--- src/rtl/serial_approx_add_ctrl.sv ---
// Bit-serial adder sequencer, LSB-first, one full-adder cell per clock.
// The low k bits use lower-part-OR approximation (k = min(approx_bits, WIDTH)).
// Ports:
//   clk, rst_n
//   in_valid/in_ready   : operand handshake (op_a, op_b, cin, approx_bits)
//   out_valid/out_ready : result handshake (sum, cout)
//   busy                : high while bits are being processed
module serial_approx_add_ctrl #(
  parameter int WIDTH = 8,
  parameter int AW    = 4
) (
  input  logic             clk,
  input  logic             rst_n,
  input  logic             in_valid,
  output logic             in_ready,
  input  logic [WIDTH-1:0] op_a,
  input  logic [WIDTH-1:0] op_b,
  input  logic             cin,
  input  logic [AW-1:0]    approx_bits,
  output logic             out_valid,
  input  logic             out_ready,
  output logic [WIDTH-1:0] sum,
  output logic             cout,
  output logic             busy
);

  localparam int CW = (WIDTH > 1) ? $clog2(WIDTH) : 1;
  localparam logic [AW-1:0] KMAX = AW'(WIDTH);
  localparam logic [CW-1:0] LAST = CW'(WIDTH - 1);

  typedef enum logic [1:0] {
    IDLE = 2'd0,
    RUN  = 2'd1,
    DONE = 2'd2
  } state_t;

  state_t           state;
  logic [WIDTH-1:0] a_sh;
  logic [WIDTH-1:0] b_sh;
  logic [AW-1:0]    k_q;
  logic [CW-1:0]    cnt;
  logic             carry;

  logic [AW-1:0] k_in;
  logic          approx;
  logic          a_i;
  logic          b_i;
  logic          s_bit;
  logic          c_nxt;

  assign k_in = (approx_bits > KMAX) ? KMAX : approx_bits;
  assign cout = carry;

  always_comb begin
    a_i    = a_sh[0];
    b_i    = b_sh[0];
    approx = (AW'(cnt) < k_q);
    s_bit  = a_i ^ b_i ^ carry;
    c_nxt  = (a_i & b_i) | (a_i & carry) | (b_i & carry);
    // LOA bits ignore the incoming carry; the last
    // approximate bit's AND seeds the exact part.
    if (approx) begin
      s_bit = a_i | b_i;
      c_nxt = a_i & b_i;
    end
  end

  always_ff @(posedge clk or negedge rst_n) begin
    if (!rst_n) begin
      state     <= IDLE;
      a_sh      <= '0;
      b_sh      <= '0;
      k_q       <= '0;
      cnt       <= '0;
      carry     <= 1'b0;
      sum       <= '0;
      in_ready  <= 1'b1;
      out_valid <= 1'b0;
      busy      <= 1'b0;
    end else begin
      unique case (state)
        IDLE: begin
          if (in_valid) begin
            a_sh     <= op_a;
            b_sh     <= op_b;
            k_q      <= k_in;
            carry    <= (k_in == '0) ? cin : 1'b0;
            cnt      <= '0;
            in_ready <= 1'b0;
            busy     <= 1'b1;
            state    <= RUN;
          end
        end
        RUN: begin
          sum   <= {s_bit, sum[WIDTH-1:1]};
          carry <= c_nxt;
          a_sh  <= a_sh >> 1;
          b_sh  <= b_sh >> 1;
          cnt   <= cnt + 1'b1;
          if (cnt == LAST) begin
            cnt       <= '0;
            busy      <= 1'b0;
            out_valid <= 1'b1;
            state     <= DONE;
          end
        end
        DONE: begin
          if (out_ready) begin
            out_valid <= 1'b0;
            in_ready  <= 1'b1;
            state     <= IDLE;
          end
        end
        default: begin
          state     <= IDLE;
          in_ready  <= 1'b1;
          out_valid <= 1'b0;
          busy      <= 1'b0;
        end
      endcase
    end
  end

endmodule

--- config.mk ---
export PLATFORM = ihp-sg13g2
export DESIGN_NAME = serial_approx_add_ctrl
export DESIGN_NICKNAME = d
export VERILOG_FILES = /design/src/rtl/serial_approx_add_ctrl.sv
export SDC_FILE = /design/constraint.sdc
export NUM_CORES = 1
export LEC_CHECK = 0
export ABC_AREA = 1
export BUFFER_PORTS_ARGS = -buffer_cell sg13g2_buf_2
export CORE_ASPECT_RATIO = 0.6
export CORE_UTILIZATION = 45
export DETAILED_ROUTE_END_ITERATION = 10
export GPL_TIMING_DRIVEN = 0
export PLACE_DENSITY = 0.68
export SKIP_LAST_GASP = 1
export SLEW_MARGIN = 20
export SYNTH_ARGS = -nofsm -noshare
export SYNTH_HDL_FRONTEND = slang
export SYNTH_SLANG_ARGS = --single-unit
--- constraint.sdc ---
create_clock -name clk -period 1.2 [get_ports clk]
set_clock_uncertainty 0.15 [all_clocks]
set_input_delay 0.06 -clock clk [delete_from_list [all_inputs] [get_ports clk]]
set_output_delay 0.06 -clock clk [all_outputs]
set_load 0.01 [all_outputs]
## After elaboration in Yosys (flattened, before gate mapping)

Index checks and enable logic that the tools add are counted.

| operators by class | value |
|---|---|
| add/sub/neg operators | 1 |
| multiply operators | 0 |
| div/mod/pow operators | 0 |
| order comparisons | 2 |
| eq/ne operators | 6 |
| shift operators | 0 |
| muxes and demuxes | 26 |
| bitwise logic cells | 11 |
| reduce and logical (&&, ||, !) cells | 9 |

Operators with widths:

| operator | count |
|---|---|
| 8-bit case mux with 2 select lines | 2 |
| 8-bit 2-to-1 mux | 2 |
| 3-bit AND reduction | 4 |
| 1-bit 2-to-1 mux | 10 |
| 1-bit case mux with 3 select lines | 3 |
| 2-bit 2-to-1 mux | 3 |
| 3-bit 2-to-1 mux | 2 |
| 2-bit inequality test, second input constant | 3 |
| 2-bit case mux with 3 select lines | 1 |
| 3-bit case mux with 2 select lines | 1 |
| 4-bit greater-than comparator, second input constant | 1 |
| 4-bit logical NOT | 1 |
| 3-bit by 4-bit < comparator with 1-bit output | 1 |
| 4-bit 2-to-1 mux | 1 |
| 2-bit AND reduction | 2 |
| 3-bit by 1-bit adder with 3-bit output, second input constant | 1 |
| 1-bit bitwise AND | 3 |
| 3-bit equality test, second input constant | 1 |
| 1-bit NOT | 3 |
| 1-bit OR | 3 |
| 2-bit by 1-bit equality test with 1-bit output, second input constant | 1 |
| 2-bit equality test, second input constant | 1 |
| 2-bit logical NOT | 1 |
| 1-bit case mux with 2 select lines | 1 |
| 2 further kinds | 3 |

| storage, ports and cells | value |
|---|---|
| bits in registers | 37 |
| bits in latches | 0 |
| memory bits (writable) | 0 |
| bits in read-only memories | 0 |
| input bits | 25 |
| output and inout bits | 12 |
| word-level logic and storage cells | 65 |
| memories | 0 |

## Depth between registers and ports, before layout

Gate-level depths: netlist (run 1).

| logic depth | value |
|---|---|
| word-level depth | 6 |
| mapped depth | 9 |
| gate-level depth less buffers | 9 |

## Least setup slack after synthesis (run 1)

No wires, ideal clock.

| path | value |
|---|---|
| path kind | reg2reg |
| start point | reg state[1] |
| end point | reg a_sh[4] |
| library setup time | 0.121 ns |
| data arrival time | 0.707 ns |
| required time | 0.929 ns |
| path slack | 0.222 ns |
| cell stages (with the launch flop) | 8 |
| path buffers | 1 |
| period minus slack after synthesis | 0.978 ns |
| cells stage by stage | dfrbpq_1 -> nor2_2 -> inv_2 -> nor2_2 -> nor2_2 -> buf_8 -> nor2_1 -> a21oi_2 |

| between the ends | value |
|---|---|
| cells in the longest elaborated chain, start to end | 3 |
| elaborated cells between the ends (all ways) | 6 |
| classes of those cells | eq/ne: 2; mux: 1; reduce/logical: 3 |

Ends and longest elaborated chain:

| element | RTL line | text |
|---|---|---|
| start, declared | 37 | `state_t state;` |
| start signal, assigned | 70 | `state <= IDLE;` |
| start signal, assigned | 91 | `state <= RUN;` |
| start signal, assigned | 104 | `state <= DONE;` |
| 2-bit by 1-bit equality test with 1-bit output or 2-bit logical NOT (tied branches) | 81 | `unique case (state)` |
| 2-bit nonzero test (no line) or 2-bit inequality test (tied branches) | - |  |
| 2-bit AND reduction (no line) | - |  |
| end signal, assigned | 84 | `a_sh <= op_a;` |
| end signal, assigned | 97 | `a_sh <= a_sh >> 1;` |
| end, declared | 38 | `logic [WIDTH-1:0] a_sh;` |

Several ways; a longest one is shown, not always the timed one.
A chain may end at the register's enable or synchronous reset.

## Final worst setup path (run 1)

| path | value |
|---|---|
| start point | reg state[1] |
| end point | reg a_sh[1] |

The elaborated chain is that of the path after synthesis.

==> results of run 1 <==
==> metal layers <==
layer / up-vias / part of all wire / global-route usage / wire length (um)
Metal1: 830 / - / - / -
Metal2: 619 / 0.48 / 0.126 / 2970
Metal3: 12 / 0.52 / 0.119 / 3210
Metal4: 0 / 0.0069 / 0 / 43
Metal5: - / 0 / 0 / 0
==> worst max-delay path by stage <==
stage	to	slack, ns	depth (start not counted)
finish	a_sh[1]$_DFFE_PN0P_	0.07	8
global route	cout$_DFFE_PN0P_	-0.008	7
CTS	cout$_DFFE_PN0P_	0.01	7
detailed placement	b_sh[6]$_DFFE_PN0P_	-0.14	7
global placement	k_q[1]$_DFFE_PN0P_	0.11	7
floorplan	a_sh[4]$_DFFE_PN0P_	0.22	7
==> cell usage in the layout (no fill, tap or decap), types with 3 or more instances in the layout <==
cell / instances
mux2_1: 5
buf_8: 3
nand2b_1: 12
buf_4: 12
nor2_2: 18
a21oi_2: 14
dfrbpq_1: 36
nor3_1: 3
o21ai_1: 24
buf_1: 10
nor2_1: 9
inv_1: 21
nand2_1: 26
buf_2: 43
inv_2: 4
a21oi_1: 6
nand3_1: 4
dlygate4sd3_1: 22
==> repair_timing <==
item	in CTS	in global routing
hold buffers	22	0
endpoints found under the setup margin	14	18
endpoints found under the hold margin	22	0
setup buffers	2	1
resized for setup	4	7
pin swaps	1	1
==> tightest hold or removal path: cells and delay by family <==
family                 cells  cell delay (ns)
and+or+nand+nor            2             0.14
buffers and inverters      3             0.17
==> flip-flops by register name, summed over array words and instances (netlist names) <==
signal and flops:
a_sh 8, b_sh 8, busy 1, cnt 3, cout 1, in_ready 1
k_q 4, out_valid 1, state 2, sum 8
==> cell families after synthesis <==
group,count (synthesis),synth area share
AO/OA/AOI/OAI,46,0.150
buffers and inverters,30,0.0731
flip-flops,37,0.545
multiplexers,5,0.0273
AND/OR/NAND/NOR,77,0.205
==> final cells by class <==
cell class	instances	area share
clock buffers	9	0.0303
clock inverters	3	0.00379
inverters	23	0.0320
multi-input cells	128	0.295
flip-flops and latches	37	0.421
plain buffers	7	0.0244
repair buffers	74	0.193
==> per-stage QoR <==
step	area, um^2	utilization	hold WS [ns]	std cells
5_1_grt	4310	0.607	0.0170	281
3_5_place_dp	3750	0.528	0.0835	244
6_report	4310	0.607	0.0275	281
2_1_floorplan	3330	-	0.00701	195
4_1_cts	4280	0.603	0.0138	280
3_3_place_gp	3650	0.515	0.0756	231
==> power groups by stage <==
| stage | registers, mW | clock network, mW | logic [mW] |
|---|---|---|---|
| finish | 2.67 | 0.560 | 1.89 |
| global route | 2.72 | 0.641 | 2.12 |
| CTS | 2.68 | 0.581 | 1.86 |
| detailed placement | 2.69 | 0 | 1.79 |
| global placement | 2.68 | 0 | 1.70 |
| floorplan | 2.69 | 0 | 1.24 |
==> flow_summary.yaml, run 1 <==
synth:
  synth_top_area_share: 0.545
  synth_nets: 220
  synth_commonest_cells: "37 x dfrbpq_1, 26 x nand2_1, 24 x o21ai_1"
  syn_avg_cell_area_um2: 17.1
  ys_seq_area_frac: 0.545
  synth-seq-cells: 37
  synthDistinctLibCells: 23
  synthCells: 195
  ys.flop_type: "dfrbpq_1"
  yosysWarnings: 1
  yosys-top-cells-area: "dfrbpq_1 54%, o21ai_1 6.5%, a21oi_2 6.1%"
  syn_area_um2: 3330
  synth_most_common_cell: "dfrbpq_1"
  yosys.area.top_type: "dfrbpq_1"
routing:
  vias_per_cell: 5.20
  drc: 0
  drt-total-wl_um: 6220
  first_iter_violations: 65
  avgRoutedWirePerCell_um: 22.1
  vias: 1461
  dr.pass1.iters: 4
  ant_nets: 0
global_routing:
  grt_max_degree: 9
  grt_pass1_wl_um: 9790
  antenna_found_initial: 0
  grt_usage: 0.0612
  grt_pass1_vias: 1607
  grt_overflow: 0
power_and_ir_drop:
  powerDensity_nw_per_um2: 1190
  p_sw_frac: 0.287
  p_sw_mw: 1.47
  pwr-share-seq: 0.522
  power_frac_comb: 0.369
  ir_worst_vdd_v: 0.0154
  clkPwrFrac: 0.109
  intPower_mw: 3.65
  leakagePower_nw: 201
  power_mw: 5.12
layout:
  nFillCells: 395
  drive_above_1_share: 0.345
  multiInputGateArea_um2: 1270
  seq_area_um2: 1810
  area_delta_synth_final_pct: 29.4
  diodes: 0
  finalNetCount: 305
floorplanning:
  rows: 17
  pin_count: 37
  tap_cells: 0
  die_w_um: 146
  die_area_um2: 14800
  dieHeight_um: 102
  core_um2: 7090
  start_util: 0.469
sta:
  slew_viol_final: 0
  rsz0062_at_grt: "yes"
  setup_tns_ns: 0
  fmax_mhz: 887
  setup_violations: 0
  relSlewSlack: 0.905
  fanout_violations: 0
  fin_crit_sh: 0.940
  worstMarginPinSlew_ns: 0.239
  finalHoldViolCount: 0
  setup_ws_ns: 0.0720
  period_minus_slack_ns: 1.13
clocking:
  cts_root_buf: "buf_4"
  htreeDepth: 3
  clkLatencyLatePin_ns: 0.23
  max-clock-path-buffers: 2
  cts_tree: "built"
  cts.sinks: 37
  clkSlewWorstSetupHoldPaths_ns: 0.04
  cts_inserted_buffers: 9
worst_setup_path:
  cp_num_buf_inv: 3
  cp-startpoint: "state[1]$_DFFE_PN0P_"
  rr_endpoint: "a_sh[1]$_DFFE_PN0P_"
  cp-start-kind: "register"
  path_class: "register to register"
  worstPathArrival_ns: 1.08
  crit_family: "buffers and inverters"
  end_kind: "register"
  slowest_stage: "dfrbpq_2"
  slowest_delay_ns: 0.22
  cp_cell_sequence: "nor2_2, inv_2, nor2_2, nor2_2, buf_8, buf_4, nor2_2, a21oi_2"
  reg2reg_depth: 8
  r2r-start: "state[1]$_DFFE_PN0P_"
  crit_required_ns: 1.16
  r2r_setup_slack_ns: 0.07
  crit_top_cell: "nor2_2"
  path_max_fanout: 8
placement:
  io_buffers: 36
  gp_congestion: 0.490
  dp_slack_ns: -0.142
  hpwl_um: 4570
worst_hold_path:
  hp-start: "in_valid"
  min_to: "state[0]$_DFFE_PN0P_"
  min_path_type: "primary input to register"
  min_delay_path_depth: 5
status:
  outcome: "completed"
flow_run:
  maxCapViolCount: 0
Note: power is estimated with default switching activity, not from simulation.
==> run 2: changes to the inputs <==
ABC_AREA = unset   (was 1)
==> run 2 against run 1 <==
Via count increased by 8.1%. Highest routed layer unchanged. First-iteration DRC count increased by 97%. Count of clock-buffer cells in the layout unchanged. Die area decreased by 3.1%. Critical path depth decreased by 2.
==> flow_summary.yaml, run 2 <==
power_and_ir_drop:
  ir_worst_vdd_v: 0.00843
  powerDensity_nw_per_um2: 1120
  power_mw: 4.85
  leakagePower_nw: 171
worst_setup_path:
  cp_cell_sequence: "nor2b_2, buf_2, buf_8, buf_8, buf_4, mux2_1"
  path_class: "register to register"
  crit_required_ns: 1.16
  path_max_fanout: 8
  cp_num_buf_inv: 4
  slowest_stage: "dfrbpq_2"
  cp-start-kind: "register"
  crit_top_cell: "buf_8"
  slowest_delay_ns: 0.20
  worstPathArrival_ns: 1.09
  end_kind: "register"
  crit_family: "buffers and inverters"
routing:
  drt-total-wl_um: 6580
  wl_metal2_um: 3500
  avgRoutedWirePerCell_um: 23.4
  first_iter_violations: 128
  dr_wl_metal4_um: 174
  metal3_wirelength_um: 2900
  drc: 0
  dr.pass1.iters: 5
  vias_per_cell: 5.62
  ant_nets: 0
  vias: 1579
clocking:
  htreeDepth: 3
  clkLatencyLatePin_ns: 0.22
  cts_inserted_buffers: 9
  cts.sinks: 37
  cts_root_buf: "buf_4"
  max-clock-path-buffers: 2
  cts_tree: "built"
  clkSlewWorstSetupHoldPaths_ns: 0.04
floorplanning:
  pin_count: 37
  start_util: 0.487
  die_w_um: 144
  core_um2: 6530
  tap_cells: 0
  die_area_um2: 14400
  dieHeight_um: 100
  rows: 16
layout:
  layout_commonest_cell: "buf_2"
  nFillCells: 317
  final_core_util: 0.663
  final_cell_mix: "48 x buf_2, 34 x dfrbpq_1, 25 x dlygate4sd3_1, 23 x o21ai_1, 20 x nand2_1"
  final_cell_area_um2: 4330
  finalNetCount: 305
  area_delta_synth_final_pct: 36.1
  top_regs: "a_sh (8), b_sh (8), sum (8)"
  drive_above_1_share: 0.253
  diodes: 0
synth:
  syn_area_um2: 3180
  yosys-top-cells-area: "dfrbpq_1 57%, o21ai_1 6.6%, mux2_1 5.1%"
  synthDistinctLibCells: 24
  yosys.area.top_type: "dfrbpq_1"
  ys_seq_area_frac: 0.570
  ys.flop_type: "dfrbpq_1"
  yosysWarnings: 1
  synth_top_area_share: 0.570
  synth_nets: 206
  synth_commonest_cells: "37 x dfrbpq_1, 23 x o21ai_1, 21 x nand2_1"
  syn_avg_cell_area_um2: 17.6
  synth-seq-cells: 37
  synth_most_common_cell: "dfrbpq_1"
  synthCells: 181
sta:
  relSlewSlack: 0.906
  slew_viol_final: 0
  finalHoldViolCount: 0
  fin_crit_sh: 0.943
  period_minus_slack_ns: 1.13
  worstMarginPinSlew_ns: 0.237
  fmax_mhz: 884
  rsz0062_at_grt: "yes"
  setup_violations: 0
  fanout_violations: 0
placement:
  io_buffers: 36
  placed_area_um2: 3620
  hpwl_um: 4680
  gp_congestion: 0.476
global_routing:
  grt_usage: 0.0669
  grt_pass1_vias: 1667
  grt_max_degree: 9
  antenna_found_initial: 0
  grt_overflow: 0
  grt_pass1_wl_um: 10500
flow_run:
  maxCapViolCount: 0
status:
  outcome: "completed"
worst_hold_path:
  min_path_type: "primary input to register"
[run 2: cell count changes after synthesis, moves of 4 or more]
cell      delta
a21oi_1     +10
and2_1      +15
nor2_2      -18
a22oi_1      +5
inv_1        -9
a21oi_2     -14
nand2b_1    -11
nand2_1      -5
mux2_1       +4
[run 2: final timing paths]
check                                      from                   to  slack, ns  cells after the start
max                        state[0]$_DFFE_PN0P_   sum[2]$_DFFE_PN0P_       0.07                      6
max in group asynchronous                 rst_n  b_sh[7]$_DFFE_PN0P_       0.39                      4
min                                    in_valid  b_sh[4]$_DFFE_PN0P_        0.1                      5
min reg2reg                 b_sh[5]$_DFFE_PN0P_  b_sh[5]$_DFFE_PN0P_       0.14                      2
max reg2reg                state[0]$_DFFE_PN0P_   sum[2]$_DFFE_PN0P_       0.07                      6
min in group asynchronous                 rst_n  b_sh[2]$_DFFE_PN0P_       0.16                      3
[run 2: area by class of cell]
| type | count | area, um^2 | share of cell area |
|---|---|---|---|
| Clock inverter | 3 | 16.3 | 0.00377 |
| Multi-Input combinational cell | 125 | 1220 | 0.283 |
| Sequential cell | 37 | 1820 | 0.420 |
| Timing Repair Buffer | 88 | 985 | 0.227 |
| Inverter | 10 | 61.7 | 0.0142 |
| Clock buffer | 9 | 131 | 0.0302 |
| Buffer | 9 | 94.3 | 0.0218 |
[run 2: worst register-to-register path, stage delays in order (launching register included)]
cell      delay [ns]
dfrbpq_2        0.20
nor2b_2         0.12
buf_2           0.11
buf_8           0.09
buf_8           0.07
buf_4           0.11
mux2_1          0.17
[run 2: per-layer routing]
layer,track usage,share of wire
Metal5,0,0
Metal4,0,0.026
Metal3,0.114,0.44
Metal2,0.160,0.53
[run 2: timing repair]
action / CTS / global route
endpoints found under the setup margin: 29 / 27
resized for setup: 12 / 10
endpoints found under the hold margin: 27 / 0
pin swaps: 1 / 4
hold buffers: 25 / 0
setup buffers: 4 / 8
[run 2: per-stage QoR]
step / std cells / setup TNS (ns) / hold slack (ns) / setup WS [ns]
after floorplan: 181 / 0 / 0.00701 / 0.144
after global placement: 217 / -0.0219 / 0.0886 / -0.0212
after detailed placement: 232 / -4.61 / 0.0917 / -0.268
after CTS: 273 / 0 / 0.0764 / 0.0154
after global routing: 281 / -0.0559 / 0.104 / -0.0202
final: 281 / 0 / 0.0994 / 0.0689
[run 2: kinds of logic after synthesis]
logic type             share of synthesized area
XOR/XNOR                                 0.00456
AO/OA/AOI/OAI                              0.157
AND/OR/NAND/NOR                            0.171
multiplexers                              0.0513
buffers and inverters                     0.0468
flip-flops                                 0.570
[run 2: where the power goes]
part	switching [mW]	internal, mW
Clock	0.278	0.282
Combinational	0.756	0.869
Sequential	0.245	2.42
==> run 3: changes to the inputs <==
CORE_ASPECT_RATIO = unset   (was 0.6)
==> run 3 against run 2 <==
Register-to-register slack barely moved. Count of clock-buffer cells in the layout is the same. Die area shrank 1.3%. Sequential share of layout area grew 0.84 points. Clock power up 0.7%. Total power decreased by 1.8%. Non-clock buffer count shrank 10. Routed wire length fell by 8.7%.
==> flow_summary.yaml, run 3 (synthesis results as in run 2) <==
status:
  outcome: "completed"
clocking:
  cts_root_buf: "buf_4"
  htreeDepth: 3
  cts.sinks: 37
  clkLatencyLatePin_ns: 0.23
  cts_inserted_buffers: 9
  clkSlewWorstSetupHoldPaths_ns: 0.04
  max-clock-path-buffers: 2
  cts_tree: "built"
power_and_ir_drop:
  p_sw_mw: 1.22
  power_frac_comb: 0.322
  intPower_mw: 3.55
  clkPwrFrac: 0.118
  power_mw: 4.77
  powerDensity_nw_per_um2: 1120
  leakagePower_nw: 179
  ir_worst_vdd_v: 0.00998
  pwr-share-seq: 0.560
  p_sw_frac: 0.256
sta:
  relSlewSlack: 0.906
  period_minus_slack_ns: 1.17
  fin_crit_sh: 0.972
  setup_ws_ns: 0.0332
  worstMarginPinSlew_ns: 0.236
  finalHoldViolCount: 0
  fmax_mhz: 857
  slew_viol_final: 0
  fanout_violations: 0
  setup_tns_ns: 0
  rsz0062_at_grt: "no"
  setup_violations: 0
worst_setup_path:
  worstPathArrival_ns: 1.13
  cp_cell_sequence: "buf_2, dlygate4sd3_1, nor2b_1, nor2b_1, buf_2, buf_4, mux2_1"
  cp-start-kind: "primary input"
  end_kind: "register"
  path_class: "primary input to register"
  rr_endpoint: "sum[7]$_DFFE_PN0P_"
  slowest_stage: "dlygate4sd3_1"
  r2r-start: "cnt[0]$_DFFE_PN0P_"
  slowest_delay_ns: 0.36
  r2r_setup_slack_ns: 0.06
  reg2reg_depth: 6
  crit_required_ns: 1.16
  path_max_fanout: 8
global_routing:
  antenna_found_initial: 0
  grt_pass1_wl_um: 9450
  grt_max_degree: 9
  grt_overflow: 0
  grt_usage: 0.0618
  grt_pass1_vias: 1582
floorplanning:
  rows: 21
  start_util: 0.480
  die_area_um2: 14200
  core_um2: 6630
  tap_cells: 0
  dieHeight_um: 119
  pin_count: 37
  die_w_um: 119
layout:
  finalNetCount: 295
  area_delta_synth_final_pct: 33.4
  nFillCells: 343
  layout_commonest_cell: "buf_2"
  top_regs: "a_sh (8), b_sh (8), sum (8)"
  final_cell_mix: "48 x buf_2, 34 x dfrbpq_1, 23 x o21ai_1, 23 x dlygate4sd3_1, 21 x nand2_1"
  diodes: 0
  final_core_util: 0.640
  drive_above_1_share: 0.258
  final_cell_area_um2: 4250
flow_run:
  maxCapViolCount: 0
routing:
  drc: 0
  avgRoutedWirePerCell_um: 22.2
  vias_per_cell: 5.57
  vias: 1509
  dr.pass1.iters: 4
  drt-total-wl_um: 6010
  first_iter_violations: 72
  ant_nets: 0
placement:
  gp_congestion: 0.480
  dp_slack_ns: -0.283
  hpwl_um: 4290
  placed_area_um2: 3620
  io_buffers: 36
worst_hold_path:
  min_to: "cout$_DFFE_PN0P_"
  hp-start: "in_valid"
  min_path_type: "primary input to register"
  min_delay_path_depth: 5
run 3: metrics by stage:
| stage | std cells | hold slack, ns |
|---|---|---|
| 3_3_place_gp | 217 | 0.0886 |
| 2_1_floorplan | 181 | 0.00701 |
| 5_1_grt | 271 | 0.0168 |
| 3_5_place_dp | 232 | 0.0923 |
| 6_report | 271 | 0.0243 |
| 4_1_cts | 269 | 0.00890 |
run 3: repair_timing:
action                                  in CTS  in global routing
resized for setup                           14                  8
endpoints found under the setup margin      30                 25
setup buffers                                2                  2
endpoints found under the hold margin       25                  0
hold buffers                                23                  0
pin swaps                                    1                  0
cloned                                       0                  0
run 3: worst max-delay path: cells and delay by family:
family	cells	cell delay, ns
buffers and inverters	4	0.65
and+or+nand+nor	2	0.25
muxes	1	0.16
run 3: power groups by stage:
stage          Sequential (mW)  Combinational [mW]  Clock [mW]
6_report                  2.67                1.54       0.564
5_1_grt                   2.73                1.69       0.629
4_1_cts                   2.67                1.48       0.577
3_5_place_dp              2.69                1.36           0
3_3_place_gp              2.67                1.27           0
2_1_floorplan             2.65               0.896           0
run 3: area by class of cell:
cell class	instances	area, um^2	area share
flip-flops and latches	37	1820	0.428
multi-input cells	125	1220	0.288
repair buffers	78	904	0.213
clock buffers	9	131	0.0308
plain buffers	9	94.3	0.0222
inverters	10	61.7	0.0145
clock inverters	3	16.3	0.00385
run 3: layer usage:
layer	global-route usage	wire, um	vias up
Metal1	-	-	834
Metal4	0.00201	137	0
Metal5	0	0	-
Metal2	0.154	3270	654
Metal3	0.0981	2600	21
run 3: worst max path at each step:
| stage | from | endpoint |
|---|---|---|
| finish | in_valid | k_q[0]$_DFFE_PN0P_ |
| global route | in_valid | k_q[0]$_DFFE_PN0P_ |
| CTS | state[1]$_DFFE_PN0P_ | a_sh[6]$_DFFE_PN0P_ |
| detailed placement | state[0]$_DFFE_PN0P_ | sum[2]$_DFFE_PN0P_ |
| global placement | cnt[0]$_DFFE_PN0P_ | sum[7]$_DFFE_PN0P_ |
| floorplan | cnt[0]$_DFFE_PN0P_ | sum[7]$_DFFE_PN0P_ |
